[src/rtl/nmr_acq_pkg.sv]
// Shared definitions for the noise-acquisition accumulator: default widths and FSM encoding.
package nmr_acq_pkg;

    localparam int unsigned ADC_W = 12;
    localparam int unsigned ACC_W = 19;

    typedef enum logic [2:0] {
        StIdle,
        StArm,
        StAcq,
        StPush,
        StDone
    } acq_state_e;

endpackage

[src/rtl/noise_fifo.sv]
// Point FIFO: synchronous, first-word-fall-through, with full/empty flags.
// A write while full is accepted only if a read happens in the same cycle.
// A read while empty is ignored and rd_data keeps the last word read.
module noise_fifo #(
    parameter int unsigned WIDTH = 16,
    parameter int unsigned DEPTH = 16
) (
    input  logic             clk,
    input  logic             rst_n,
    input  logic             wr_en,
    input  logic [WIDTH-1:0] wr_data,
    input  logic             rd_en,
    output logic [WIDTH-1:0] rd_data,
    output logic             empty,
    output logic             full
);

    localparam int unsigned AW = $clog2(DEPTH);

    logic [WIDTH-1:0] mem [DEPTH];
    logic [AW:0]      wptr;
    logic [AW:0]      rptr;
    logic [WIDTH-1:0] last_word;
    logic             wr_ok;
    logic             rd_ok;

    // Flags and handshake qualification; extra pointer MSB distinguishes full from empty.
    always_comb begin
        empty   = (wptr == rptr);
        full    = (wptr[AW] != rptr[AW]) && (wptr[AW-1:0] == rptr[AW-1:0]);
        wr_ok   = wr_en && (!full || rd_en);
        rd_ok   = rd_en && !empty;
        rd_data = empty ? last_word : mem[rptr[AW-1:0]];
    end

    // Storage, pointers and the held copy of the last word read.
    always_ff @(posedge clk or negedge rst_n) begin
        if (!rst_n) begin
            for (int i = 0; i < DEPTH; i++) mem[i] <= '0;
            wptr      <= '0;
            rptr      <= '0;
            last_word <= '0;
        end else begin
            if (wr_ok) begin
                mem[wptr[AW-1:0]] <= wr_data;
                wptr              <= wptr + 1'b1;
            end
            if (rd_ok) begin
                last_word <= mem[rptr[AW-1:0]];
                rptr      <= rptr + 1'b1;
            end
        end
    end

endmodule

[src/rtl/noise_acq_accum.sv]
// Noise acquisition accumulator: samples the ADC on each Acq_clk rising edge while the noise
// window is open, averages 2^avg_shift samples per point and queues points for the DSP.
// Build option: define NOISE_ACC_RAW_EN to store the raw sum (saturated to 16 bits)
// instead of the truncated mean.
module noise_acq_accum
    import nmr_acq_pkg::*;
#(
    parameter int unsigned ADC_W      = nmr_acq_pkg::ADC_W,
    parameter int unsigned ACC_W      = nmr_acq_pkg::ACC_W,
    parameter int unsigned FIFO_DEPTH = 16,
    parameter int unsigned PTS_W      = 16
) (
    input  logic             clk,
    input  logic             rst_n,
    input  logic             start,
    input  logic             clr_int,
    input  logic             acq_en,
    input  logic             acq_clk,
    input  logic [ADC_W-1:0] adc_data,
    input  logic [2:0]       avg_shift,
    input  logic [PTS_W-1:0] num_pts,
    input  logic             rd_en,
    output logic [15:0]      rd_data,
    output logic             fifo_empty,
    output logic             fifo_full,
    output logic             busy,
    output logic             overflow,
    output logic             interupt
);

    acq_state_e       state;
    logic [2:0]       acq_sync;
    logic             samp_tick;
    logic             samp_vld;
    logic [ADC_W-1:0] adc_q;
    logic [2:0]       shift_q;
    logic [PTS_W-1:0] npts_q;
    logic [PTS_W-1:0] pts_cnt;
    logic [PTS_W-1:0] pts_next;
    logic [7:0]       smp_cnt;
    logic [7:0]       smp_next;
    logic [7:0]       smp_target;
    logic [ACC_W-1:0] acc;
    logic [ACC_W-1:0] acc_add;
    logic             fifo_wr;
    logic [15:0]      fifo_wdata;

    // Acq_clk crosses into clk through two flops; third flop gives the rising-edge detect.
    always_ff @(posedge clk or negedge rst_n) begin
        if (!rst_n) acq_sync <= '0;
        else        acq_sync <= {acq_sync[1:0], acq_clk};
    end

    assign samp_tick = acq_sync[1] & ~acq_sync[2];

    // Capture the ADC word on the detected edge; samp_vld marks it ready to accumulate.
    always_ff @(posedge clk or negedge rst_n) begin
        if (!rst_n) begin
            adc_q    <= '0;
            samp_vld <= 1'b0;
        end else begin
            samp_vld <= samp_tick;
            if (samp_tick) adc_q <= adc_data;
        end
    end

    // Counter arithmetic and point-word formatting.
    always_comb begin
        smp_target = 8'd1 << shift_q;
        smp_next   = smp_cnt + 8'd1;
        pts_next   = pts_cnt + 1'b1;
        acc_add    = acc + ACC_W'(adc_q);
        fifo_wr    = (state == StPush);
`ifdef NOISE_ACC_RAW_EN
        fifo_wdata = (|acc[ACC_W-1:16]) ? 16'hFFFF : acc[15:0];
`else
        // The mean of ADC_W-bit samples always fits in the low bits; upper bits are zero.
        fifo_wdata = 16'(acc >> shift_q);
`endif
    end

    // Run-control FSM with accumulator, counters and registered status outputs.
    always_ff @(posedge clk or negedge rst_n) begin
        if (!rst_n) begin
            state    <= StIdle;
            shift_q  <= '0;
            npts_q   <= '0;
            pts_cnt  <= '0;
            smp_cnt  <= '0;
            acc      <= '0;
            busy     <= 1'b0;
            overflow <= 1'b0;
            interupt <= 1'b0;
        end else begin
            if (clr_int) overflow <= 1'b0;
            if (fifo_wr && fifo_full && !rd_en) overflow <= 1'b1;

            unique case (state)
                StIdle, StDone: begin
                    if (start) begin
                        shift_q <= avg_shift;
                        npts_q  <= num_pts;
                        pts_cnt <= '0;
                        smp_cnt <= '0;
                        acc     <= '0;
                        if (num_pts == '0) begin
                            state    <= StDone;
                            busy     <= 1'b0;
                            interupt <= 1'b1;
                        end else begin
                            state    <= StArm;
                            busy     <= 1'b1;
                            interupt <= 1'b0;
                        end
                    end else if (state == StDone && clr_int) begin
                        state    <= StIdle;
                        interupt <= 1'b0;
                    end
                end
                StArm: begin
                    acc     <= '0;
                    smp_cnt <= '0;
                    if (acq_en) state <= StAcq;
                end
                StAcq: begin
                    if (!acq_en) begin
                        // Window closed mid-point: discard the partial sum.
                        state <= StArm;
                    end else if (samp_vld) begin
                        acc     <= acc_add;
                        smp_cnt <= smp_next;
                        if (smp_next == smp_target) state <= StPush;
                    end
                end
                StPush: begin
                    pts_cnt <= pts_next;
                    if (pts_next == npts_q) begin
                        state    <= StDone;
                        busy     <= 1'b0;
                        interupt <= 1'b1;
                    end else if (samp_vld) begin
                        // Sample landing during the push starts the next point.
                        acc     <= ACC_W'(adc_q);
                        smp_cnt <= 8'd1;
                        state   <= (shift_q == 3'd0) ? StPush : StAcq;
                    end else begin
                        acc     <= '0;
                        smp_cnt <= '0;
                        state   <= StAcq;
                    end
                end
                default: state <= StIdle;
            endcase
        end
    end

    noise_fifo #(
        .WIDTH (16),
        .DEPTH (FIFO_DEPTH)
    ) u_fifo (
        .clk     (clk),
        .rst_n   (rst_n),
        .wr_en   (fifo_wr),
        .wr_data (fifo_wdata),
        .rd_en   (rd_en),
        .rd_data (rd_data),
        .empty   (fifo_empty),
        .full    (fifo_full)
    );

endmodule
[config.mk]
export PLATFORM = asap7
export DESIGN_NAME = noise_acq_accum
export DESIGN_NICKNAME = d
export VERILOG_FILES = /design/src/rtl/nmr_acq_pkg.sv /design/src/rtl/noise_fifo.sv /design/src/rtl/noise_acq_accum.sv
export SDC_FILE = /design/constraint.sdc
export NUM_CORES = 1
export LEC_CHECK = 0
export BUFFER_PORTS_ARGS = -buffer_cell BUFx2_ASAP7_75t_R
export CORE_UTILIZATION = 25
export CORNER = BC
export DETAILED_ROUTE_END_ITERATION = 16
export GPL_ROUTABILITY_DRIVEN = 0
export GPL_TIMING_DRIVEN = 0
export PLACE_DENSITY = 0.51
export SLEW_MARGIN = 20
export SYNTH_ARGS = -nofsm -noshare
export SYNTH_HDL_FRONTEND = slang
export SYNTH_SLANG_ARGS = --single-unit
[constraint.sdc]
# times in ps, capacitances in fF
create_clock -name clk -period 920 [get_ports clk]
set_input_delay 92 -clock clk [delete_from_list [all_inputs] [get_ports clk]]
set_output_delay 92 -clock clk [all_outputs]
set_load 2 [all_outputs]
Word-level counts from Yosys, hierarchy flattened
Cells that the tools add are included.
{"block": "totals", "register_bits": 366, "latch_bits": 0, "ram_bits": 0, "rom_bits": 0, "inputBits": 38, "out_inout_bits": 21, "n_memories": 0}
{"block": "classes", "addsub": 5, "mul": 0, "div_mod_pow": 0, "order_cmp": 3, "n_eq_ne": 18, "shift": 2, "mux": 43, "bitwise_logic": 4, "reduce_logical": 24}
{"op": "bitwise mux 256 bit", "count": 1}
{"op": "2-to-1 mux 16 bit", "count": 5}
{"op": "2-to-1 mux 19 bit", "count": 4}
{"op": "case mux 19 bit (4 select lines)", "count": 1}
{"op": "binary-select mux 16 bit (select 4 bit)", "count": 1}
{"op": "demux 16 bit (select 4 bit)", "count": 1}
{"op": "2-to-1 mux 8 bit", "count": 4}
{"op": "case mux 16 bit (2 select lines)", "count": 1}
{"op": "case mux 8 bit (4 select lines)", "count": 1}
{"op": "2-to-1 mux 3 bit", "count": 8}
{"op": "adder 19 x 12 -> 19 bit", "count": 1}
{"op": "right shift 19 x 3 -> 16 bit", "count": 1}
{"op": "adder 16 x 1 -> 16 bit (second input constant)", "count": 1}
{"op": "== test 16 bit", "count": 1}
{"op": "logical NOT 16 bit", "count": 1}
{"op": "2-to-1 mux 1 bit", "count": 12}
{"op": "2-to-1 mux 12 bit", "count": 1}
{"op": "case mux 3 bit (4 select lines)", "count": 1}
{"op": "adder 5 x 1 -> 5 bit (second input constant)", "count": 2}
{"op": "greater-or-equal comparator 5 bit (second input constant)", "count": 2}
{"op": "!= test 2 bit (second input constant)", "count": 5}
{"op": "inverter 4 -> 5 bit", "count": 2}
{"op": "!= test 3 bit (second input constant)", "count": 3}
{"op": "adder 8 x 1 -> 8 bit (second input constant)", "count": 1}
{"op": "other kinds (24)", "count": 38}

Longest topological paths before layout
Gate-level depths: netlist of the first run.
{"block": "logic_depth", "ltp_word": 6, "ltp_mapped": 12, "ltp_nobuf": 10}

Hierarchy
Synthesis of the first run repeated with hierarchy kept, for this count alone.
{"block": "hier_totals", "hier_cells": 2239, "area_unflattened_um2": 314.184}
{"mod": "noise_fifo", "n_inst": 1, "cells_per_inst": 1504, "area_per_inst_um2": 218.452}
{"mod": "noise_acq_accum", "n_inst": 1, "cells_per_inst": 735, "area_per_inst_um2": 95.732}

Least setup slack after synthesis of the first run
Ideal clock, no wire load.
{"block": "synth_timing", "path_type": "flip-flop to flip-flop", "startpoint": "register pts_cnt[2]", "endpoint": "register acc[7]", "arrival_ps": 303.2, "required_time_ps": 904.9, "setup_slack_ps": 601.7, "path_stages_with_launch": 12, "n_path_buf": 3, "cell_sequence": "DFFASRHQNx1 OR5x1 BUFx2 NOR2x1 XNOR2x2 OR2x2 OR5x1 BUFx6f AND2x4 BUFx6f OA211x2 AOI21x1"}
{"block": "synth_between", "elab_chain_cells": 4}
{"element": "start, declared", "line_no": "noise_acq_accum.sv:38", "text": "logic [PTS_W-1:0] pts_cnt;"}
{"element": "start signal, assigned", "line_no": "noise_acq_accum.sv:136", "text": "pts_cnt <= pts_next;"}
{"element": "adder 16 x 1 -> 16 bit", "line_no": "noise_acq_accum.sv:71", "text": "pts_next = pts_cnt + 1'b1;"}
{"element": "== test 16 bit", "line_no": "noise_acq_accum.sv:137", "text": "if (pts_next == npts_q) begin"}
{"element": "!= test 2 bit (no line)"}
{"element": "AND reduction 5 bit (no line)"}
{"element": "end signal, assigned", "line_no": "noise_acq_accum.sv:143", "text": "acc <= ACC_W'(adc_q);"}
{"element": "end, declared", "line_no": "noise_acq_accum.sv:43", "text": "logic [ACC_W-1:0] acc;"}
No other way between the ends.
A chain may end at the register's enable or synchronous reset.

Final worst setup path of the first run
{"block": "layout_timing", "startpoint": "register u_fifo.rptr[0]", "endpoint": "output port rd_data[14]"}
{"block": "layout_between", "elab_chain_cells": 5, "elab_cells_between_ends": 6, "cone_classes": "1 x eq/ne; 4 x mux; 1 x bitwise"}
{"element": "start, declared", "line_no": "noise_fifo.sv:22", "text": "logic [AW:0] rptr;"}
{"element": "start signal, assigned", "line_no": "noise_fifo.sv:50", "text": "rptr <= rptr + 1'b1;"}
{"element": "inverter 4 -> 5 bit (implied by the code)", "line_no": "noise_fifo.sv:33", "text": "rd_data = empty ? last_word : mem[rptr[AW-1:0]];"}
{"element": "binary-select mux 16 bit (select 4 bit)", "line_no": "noise_fifo.sv:33"}
{"element": "2-to-1 mux 16 bit (implied by the code) (2 in a row)", "line_no": "noise_fifo.sv:33"}
{"element": "2-to-1 mux 16 bit *", "line_no": "noise_fifo.sv:33"}
{"element": "end, declared", "line_no": "noise_acq_accum.sv:23", "text": "output logic [15:0] rd_data,"}
Mark *: on every way between the ends. The rest lies on a longest branch, timed or not. The select of a mux whose other input is x is not followed.

==> metrics, run 1 <==
status=finished clean; CP delay by family, top=buffers and inverters; CTS Buf Count=21; Die Span X=37.35 µm; final period utilization=48.88%; worst vdd ir=0.002541 V; Clock Latency Late Sink=73 ps; setup tns final=0 ps; DR vias/cell=7.463; CP most frequent cell=BUFx2; post-CTS sizing=0; Slew Viols, Final=0; P_sw=1.328 mW; critical setup path kind=reg -> out; Core Footprint=0.001240 mm²; Post-Syn Area per Cell=0.1357 µm²; post-synth top area share=44.41%; Synth Cell Area=312.4 µm²; hold_buf cts=0; Post-synth ARST share=100.0%; Hold EP=acq_sync[0]; most numerous cell in the Yosys netlist=AO21x1; Die ar.=0.001395 mm²; antenna cells=0; remaining antenna violation count=0; final setup vio count=0; clock root buffer=BUFx8; Setup Fix Bufs, Post-CTS=0; vias in the first global route=19.73k; Port Buffer Count=58; r2r worst-path depth=12; CP Launch Type=flip-flop; R2R Path End=u_fifo.mem[90]; pin count of the biggest net entering global routing=89; RSZ-0062 raised after global routing=no; dominant cell type by area after synthesis=DFFASRHQNx1; CP Data Required Time=828 ps; hold wc startpoint=acq_clk; pwr/cell area=8986 mW/mm²; DRT Pass-1 Iters=4; CTS H-Tree Depth=1; #FFs+latches synth=366; first-pass GRT wire length=12390 µm; dominant cells by area after synthesis=DFFASRHQNx1, AO21x1, NAND2x1; CP endpoint kind=output pin; Logic pwr share=57.8%; Ports=59; Post-Syn Instances=2303; yosys warns=1; Post-DP HPWL=6251 µm; crit path time final=449.7 ps; M2 Track Usage GR=18.19%; post-placement setup slack=546.2 ps; crit path DAT=358 ps; CP max FO=10; Pleak=187.2 nW; Final Hold Vio Count=0; layout cell share with drive strength beyond 1=27.56%; M3 Usage GRT=14.58%; max cap viols=0; sequential area share after synthesis=44.41%; Nets=2792; clk slew on worst S/H paths=14 ps; M4 Use GR=1.497%; clock share of power=14.3%; Min-Delay Path Class=in -> reg; Design Power=3.160 mW; Initial Util=25.20%; switch share=42.01%; DR vias=23.07k; worst-path cell chain=BUFx2 -> BUFx2 -> BUFx2 -> BUFx2 -> AO21x1 -> OA211x2 -> AO21x1 -> OA21x2 -> BUFx2; Slowest-stage cell, CP=DFFASRHQNx1; Finished Cell Area=351.7 µm²; Cell Area, Placed=343.5 µm²; TritonCTS clock tree=built; final worst slack=470.3 ps; gr busiest metal=M2; initial detailed-routing violation count=553; Reg power frac=28.0%; Hold Path Depth=1; Fin Hold WS=19.83 ps; Area Growth Syn to Fin=12.56%; Avg WL per Cell=2.772 µm; Sink Count=366; Clock Skew=9.530 ps; Synth cell types=44; worst slew pin tran=232.1 ps; reg2reg start=u_fifo.rptr[3]; CP peak stage delay=39 ps; GRT Total Usage=7.168%; height of the chip=37.35 µm; GRT overflow=0; Worst Path Buf+Inv=5; Post-synth top cells=AO21x1, DFFASRHQNx1, NAND2x1, INVx1, BUFx2; R2R Setup Slk=554 ps; DRC viols=0; DRT Wirelength=8568 µm; CTS max path bufs=3; max_slew headroom=27.46%; Peak Freq=2224 MHz; Internal Pwr Total=1.833 mW; row count=130; Top FF cell, synth=DFFASRHQNx1
-- layer usage --
layer | up-vias | routed length [µm]
M1 | 8273 | -
M2 | 13578 | 3636
M3 | 1170 | 4143
M4 | 48 | 710
M5 | 0 | 78
M6 | 0 | 0
M7 | - | 0
-- through the flow --
step	utilization, %	std cells
after floorplan	-	2668
after detailed placement	27.71	3056
after CTS	28.37	3091
after global routing	28.37	3091
final	28.37	3091
after global placement	27.60	3052
-- placed cells by master (no fill, tap or decap), drive strengths merged, types with 9 or more instances in the layout --
| cell type | instances |
|---|---|
| AND2 | 112 |
| AOI21 | 15 |
| NAND2 | 222 |
| OR4 | 17 |
| INV | 216 |
| AND3 | 99 |
| OR2 | 18 |
| BUF | 274 |
| XNOR2 | 38 |
| OR3 | 75 |
| AO21 | 384 |
| OR5 | 9 |
| AO32 | 9 |
| NOR2 | 168 |
| OA211 | 131 |
| DFFASRHQN | 366 |
| OA21 | 146 |
| TIEHI | 366 |
| XOR2 | 16 |
| OAI21 | 26 |
-- sequential cells by signal, summed over array words and instances, names as in the netlist --
signal	count
busy	1
acc	19
state	3
smp_cnt	8
overflow	1
u_fifo.mem	256
samp_vld	1
pts_cnt	16
u_fifo.wptr	5
acq_sync	3
u_fifo.rptr	5
u_fifo.last_word	16
npts_q	16
shift_q	3
interupt	1
adc_q	12
-- cells by family (layout without fill, tap and decap cells) --
group           Yosys count  in the layout  synth area share [%]
fa+ha+maj                 7              7                0.3173
flops                   366            366                 44.41
other cells               1            366               0.01400
buf+inv                 394            491                 7.317
simple gates            736            736                 21.03
xor+xnor                 54             54                 2.777
compound gates          745            745                 24.14
-- cell type report --
cell class / count / area, µm²
buffer: 183 / 13.63
clock buffer: 29 / 7.407
clock inverter: 6 / 0.7582
fill: 5776 / 887.9
inverter: 211 / 9.229
multi-input combinational: 1542 / 150.8
sequential: 366 / 138.7
tap: 326 / 9.506
tie: 366 / 16.01
timing repair buffer: 62 / 5.613
-- power by group through the flow --
stage                     registers [mW]  clock network (mW)  logic, mW
after floorplan                    0.884                   0       1.47
after global placement             0.912                   0       1.81
after detailed placement           0.897                   0       1.81
after CTS                          0.885               0.457       1.82
after global routing               0.894               0.473       1.90
final                              0.884               0.451       1.83
-- how the worst max path moves through the flow --
stage | startpoint | to | depth (start not counted)
6_report | u_fifo.rptr[0] | rd_data[14] | 9
5_1_grt | u_fifo.rptr[0] | rd_data[14] | 9
4_1_cts | u_fifo.rptr[0] | rd_data[14] | 9
3_5_place_dp | u_fifo.rptr[0] | rd_data[14] | 9
3_3_place_gp | rst_n | npts_q[6] | 1
2_1_floorplan | pts_cnt[2] | acc[7] | 11
-- worst register-to-register path, stage delays in order (launching register included) --
cell and delay, ps:
DFFASRHQNx1 40, BUFx2 26, XNOR2x2 30, AND4x1 30
NAND2x1 22, OA21x2 32, AND3x1 21, BUFx2 30
AND2x2 25, BUFx2 26, BUFx2 40, NOR2x1 15
AO21x1 13
(Power assumes the default switching activity.)
==> run 2: changes to the inputs <==
- PLACE_DENSITY: 0.51 -> 0.52
- clock period: 920 -> 385 ps (I/O delays scaled with it)
==> run 2 against run 1 <==
  * Combinational power is 140% higher
  * Global-route usage hardly changed
  * Largest cell class unchanged
  * Non-clock buffer count is 100 higher
  * Worst setup slack worse by 460 ps
  * Clock power is 140% higher
  * Sequential cell count stayed put
  * Critical endpoint is now rd_data[9]
  * Largest power group unchanged
  * Register-to-register slack worse by 540 ps
==> metrics, run 2 (synthesis results as in run 1) <==
Die Span X=37.35 µm (unchanged); most frequent cells in the layout=AO21x1, DFFASRHQNx1, TIEHIx1, BUFx2, NAND2x1; Avg WL per Cell=2.696 µm (-2.7%); CP max FO=10 (unchanged); max cap viols=0 (unchanged); Clock Skew=8.418 ps (-1.112 ps); Sink Count=366 (unchanged); Peak Freq=2677 MHz; antenna cells=0 (unchanged); RSZ-0062 raised after global routing=no; Min-Delay Path Class=in -> reg; worst slew pin tran=263.3 ps (+31.16 ps); final setup vio count=0 (unchanged); M4 wire length=649 µm (-8.6%); DR vias/cell=7.444 (-0.26%); Ports=59 (unchanged); max reg flops=256 (unchanged); CTS H-Tree Depth=1 (unchanged); Slew Viols, Final=0 (unchanged); Final Hold Vio Count=0 (unchanged); GRT Total Usage=7.218% (+0.049 points); max_slew headroom=17.72% (-9.7 points); CP Data Required Time=347 ps (-481 ps); DRT Pass-1 Iters=4 (unchanged); TritonCTS clock tree=built; Setup Fix Bufs, Post-CTS=0 (unchanged); Clock Latency Late Sink=73 ps (about the same); first-pass GRT wire length=12550 µm (+1.3%); most common cell after layout, fill and taps aside=AO21x1; clock root buffer=BUFx8; DRT Wirelength=8607 µm (+0.46%); row count=130 (unchanged); Pleak=192.0 nW (+2.6%); layout cell share with drive strength beyond 1=30.11% (+2.6 points); vias in the first global route=20.22k (+2.5%); Post-DP HPWL=6194 µm (-0.91%); Nets=2892 (+3.6%); clk slew on worst S/H paths=16 ps (+2 ps); CTS Buf Count=21 (unchanged); DR top layer=M5; final period utilization=97.04%; remaining antenna violation count=0 (unchanged); Cell Area, Placed=343.5 µm² (unchanged); Finished Cell Area=359.4 µm² (+2.2%); Final Core Density=28.99% (+0.62 points); worst vdd ir=0.005747 V (+130%); CP Launch Type=flip-flop; crit path time final=373.6 ps; M3 routed WL=4185 µm (+1.0%); initial detailed-routing violation count=560 (+1.3%); critical setup path kind=reg -> out; Top Registers=u_fifo.mem x256, acc x19; Core Footprint=0.001240 mm² (unchanged); Area Growth Syn to Fin=15.02%; pin count of the biggest net entering global routing=87 (-2.2%); Port Buffer Count=58 (unchanged); crit path DAT=335 ps (-23 ps); height of the chip=37.35 µm (unchanged); DR vias=23.76k (+3.0%); Die ar.=0.001395 mm² (unchanged); DRC viols=0 (unchanged); GRT overflow=0 (unchanged); Initial Util=25.20% (unchanged); pwr/cell area=21160 mW/mm² (+140%); M2 WL=3689 µm (+1.5%); CP endpoint kind=output pin; status=finished clean; largest register by flop count=u_fifo.mem; CTS max path bufs=3 (unchanged)
run 2: cell types whose count changed in the layout (fill, tap and decap cells not counted), sizes merged:
cell,previous run,this run
INV,216,221
BUF,274,370
run 2: final timing paths:
path | start | end | slack (ps) | depth (start not counted)
max | u_fifo.rptr[1] | rd_data[9] | 11 | 9
min in group asynchronous | rst_n | u_fifo.mem[33] | 13 | 5
max reg2reg | pts_cnt[2] | smp_cnt[7] | 16 | 11
max in group asynchronous | rst_n | npts_q[8] | 166 | 7
min reg2reg | acq_sync[0] | acq_sync[1] | 31 | 1
min | start | interupt | 7 | 5
run 2: cell type report:
cell class | instances | area [µm²]
Buffer | 182 | 13.68
Clock buffer | 25 | 7.013
Clock inverter | 11 | 1.181
Fill cell | 5682 | 880.2
Inverter | 211 | 9.229
Multi-Input combinational cell | 1542 | 150.8
Sequential cell | 366 | 138.7
Tap cell | 326 | 9.506
Tie cell | 366 | 16.01
Timing Repair Buffer | 163 | 13.22
run 2: what timing repair did:
| action | 4_1_cts | 5_1_grt |
|---|---|---|
| resized for setup | 5 | 3 |
| setup endpoints to repair | 15 | 12 |
| pin swaps | 0 | 0 |
| endpoints found under the hold margin | 100 | 0 |
| hold buffers | 100 | 0 |
run 2: per-stage QoR:
| stage | power (mW) | cells | hold slack, ps | TNS [ps] | worst slack [ps] |
|---|---|---|---|---|---|
| 2_1_floorplan | 5.625 | 2668 | 21.60 | 0 | 66.72 |
| 3_5_place_dp | 6.477 | 3056 | 32.39 | 0 | 27.10 |
| 3_3_place_gp | 6.497 | 3052 | 31.69 | -53723 | -215.3 |
| 5_1_grt | 7.863 | 3192 | 3.241 | 0 | 3.657 |
| 4_1_cts | 7.606 | 3192 | 0.2711 | 0 | 2.046 |
| 6_report | 7.605 | 3192 | 7.243 | 0 | 11.41 |
run 2: worst max-delay path, cell delays in order, from the launching register on:
cell         delay (ps)
DFFASRHQNx1          39
BUFx2                21
BUFx2                28
BUFx2                28
OA211x2              35
OR3x1                24
AND3x1               19
AO21x1               25
OA21x2               21
BUFx2                15
run 2: routing by layer:
| metal | vias to the layer above | track usage, % |
|---|---|---|
| M1 | 8474 | - |
| M2 | 14023 | 18.51 |
| M3 | 1211 | 14.66 |
| M4 | 52 | 1.316 |
| M5 | 0 | 0.5551 |
| M6 | 0 | 0 |
| M7 | - | 0 |
run 2: power by group:
part           internal (mW)  switching (mW)  total [mW]
Combinational           2.05            2.36        4.41
Clock                  0.531           0.551        1.08
Sequential              1.83           0.284        2.11
==> run 3: changes to the inputs <==
- CORE_UTILIZATION: 25 -> 55
- PLACE_DENSITY: 0.52 -> 0.87
==> run 3 against run 2 <==
  * Register-to-register slack improved by 8 ps
  * Worst setup slack got worse by 4.9 ps
  * Clock power decreased by 8%
  * Critical path type unchanged
==> metrics, run 3 (synthesis results as in run 1) <==
max reg flops=256 (unchanged); first-pass GRT wire length=11640 µm (-7.3%); max cap viols=0 (unchanged); pwr/cell area=21280 mW/mm² (+0.55%); Slew Viols, Final=0 (unchanged); Nets=2862 (-1.0%); DRT Wirelength=7693 µm (-11%); M4 wire length=1234 µm (+90%); Port Buffer Count=58 (unchanged); Worst Path Buf+Inv=4 (unchanged); largest register by flop count=u_fifo.mem; pin count of the biggest net entering global routing=96 (+10%); row count=87 (-33%); height of the chip=25.83 µm (-31%); final period utilization=98.31% (+1.3 points); worst slew pin tran=234.8 ps (-28.52 ps); initial detailed-routing violation count=756 (+35%); Fin Hold WS=3.170 ps (-4.073 ps); DR vias/cell=8.040 (+8.0%); Area Growth Syn to Fin=12.45%; CP Launch Type=flip-flop; Pleak=189.4 nW (-1.4%); Initial Util=55.98% (+31 points); worst vdd ir=0.007235 V (+26%); Slowest-stage cell, CP=DFFASRHQNx1; remaining antenna violation count=0 (unchanged); Peak Freq=2642 MHz (-1.3%); Inst Count DP=2903 (-5.0%); DRT Pass-1 Iters=6 (+2); GRT Total Usage=13.53% (+6.3 points); fin cells=3009 (-5.7%); CP Data Required Time=347 ps (about the same); Die Span X=25.83 µm (-31%); DRC viols=0 (unchanged); Min-Delay Path Class=in -> reg; Die ar.=667.4 µm² (-52%); Sink Count=366 (unchanged); Post-DP HPWL=5581 µm (-9.9%); CP peak stage delay=39 ps (about the same); antenna cells=0 (unchanged); max_slew headroom=26.64% (+8.9 points); CP endpoint kind=output pin; Reg area=138.7 µm² (unchanged); status=finished clean; Avg WL per Cell=2.557 µm (-5.2%); layout cell share with drive strength beyond 1=29.35% (-0.76 points); M3 routed WL=4013 µm (-4.1%); CP most frequent cell=BUFx2; final setup vio count=0 (unchanged); Final Core Density=62.95% (+34 points); hold wc startpoint=adc_data[9]; Core Footprint=558.1 µm² (-55%); fill count=2622 (-54%); most common cell after layout, fill and taps aside=AO21x1; CP delay by family, top=compound AO/OA/AOI/OAI gates; GRT overflow=0 (unchanged); most frequent cells in the layout=AO21x1, DFFASRHQNx1, TIEHIx1, BUFx2, NAND2x1; clk slew on worst S/H paths=17 ps (about the same); RSZ-0062 raised after global routing=no; Final Hold Vio Count=0 (unchanged); CP max FO=10 (unchanged); DR vias=24.19k (+1.8%); worst-path cell chain=BUFx2 -> BUFx2 -> BUFx2 -> OA211x2 -> AO21x1 -> OA21x2 -> AO21x1 -> OA21x2 -> BUFx2; Ports=59 (unchanged); CTS Buf Count=19 (-9.5%); CTS max path bufs=3 (unchanged); Clock Skew=9.769 ps (+1.351 ps); M2 WL=2203 µm (-40%); area of the multi-input gates=150.8 µm² (unchanged); crit path time final=378.5 ps (+4.897 ps); reg2reg start=pts_cnt[2]; CTS H-Tree Depth=1 (unchanged); Critical Path Source=u_fifo.rptr[0]; clock root buffer=BUFx8; Clock Latency Late Sink=72 ps (about the same); Top Registers=u_fifo.mem x256, acc x19; vias in the first global route=21.35k (+5.6%); crit path DAT=340 ps (+5 ps); TritonCTS clock tree=built; critical setup path kind=reg -> out; Setup Fix Bufs, Post-CTS=0 (unchanged)
[run 3: changes by cell type in the layout (fill, tap and decap cells not counted), moves of 3 or more]
cell / delta
BUFx2: -19
INVx4: -3
BUFx16f: -4
BUFx3: -4
[run 3: what timing repair did]
item | CTS | global route
gates resized for setup | 0 | 1
hold buffers | 68 | 6
hold endpoints to repair | 134 | 6
setup endpoints to repair | 0 | 7
[run 3: tightest hold or removal path: cells and delay by family]
| kind | cells | cell delay, ps |
|---|---|---|
| buffers and inverters | 3 | 35 |
| AOI/OAI and AO/OA | 1 | 14 |
[run 3: through the flow]
stage	total power [mW]	setup WS [ps]	instance area [µm²]	setup TNS [ps]
3_5_place_dp	6.405	36.74	338.8	0
6_report	7.476	6.517	351.3	0
2_1_floorplan	5.625	66.72	328.4	0
3_3_place_gp	6.372	-135.9	337.7	-36837
4_1_cts	7.401	1.898	351.0	0
5_1_grt	7.638	2.379	351.3	0
[run 3: where the power goes]
part           leakage [nW]  switching (mW)  internal (mW)
clock                  6.95           0.511          0.487
sequential             41.8           0.292           1.83
combinational           141            2.34           2.01
total                   189            3.15           4.33
[run 3: worst paths after layout]
| check | depth (start not counted) | endpoint | slack [ps] |
|---|---|---|---|
| hold reg to reg | 1 | acq_sync[2] | 33 |
| setup / recovery | 9 | rd_data[11] | 7 |
| hold / removal | 4 | adc_q[9] | 3 |
| min in group asynchronous | 4 | u_fifo.mem[72] | 10 |
| max in group asynchronous | 6 | adc_q[11] | 213 |
| setup reg to reg | 11 | smp_cnt[4] | 24 |
[run 3: area by class of cell]
type	instances	area share, %
sequential	366	39.49
clock buffer	25	1.855
clock inverter	8	0.2033
multi-input combinational	1542	42.92
tap	174	1.444
tie	366	4.557
inverter	211	2.627
timing repair buffer	135	3.042
buffer	182	3.864
[run 3: routing by layer]
| layer | share of wire, % | vias to the layer above | GRT usage [%] |
|---|---|---|---|
| M7 | 0 | - | 0 |
| M1 | - | 8412 | - |
| M5 | 3.0 | 10 | 2.531 |
| M4 | 16 | 237 | 3.169 |
| M6 | 0.14 | 0 | 0 |
| M3 | 52 | 2403 | 29.74 |
| M2 | 29 | 13130 | 30.36 |
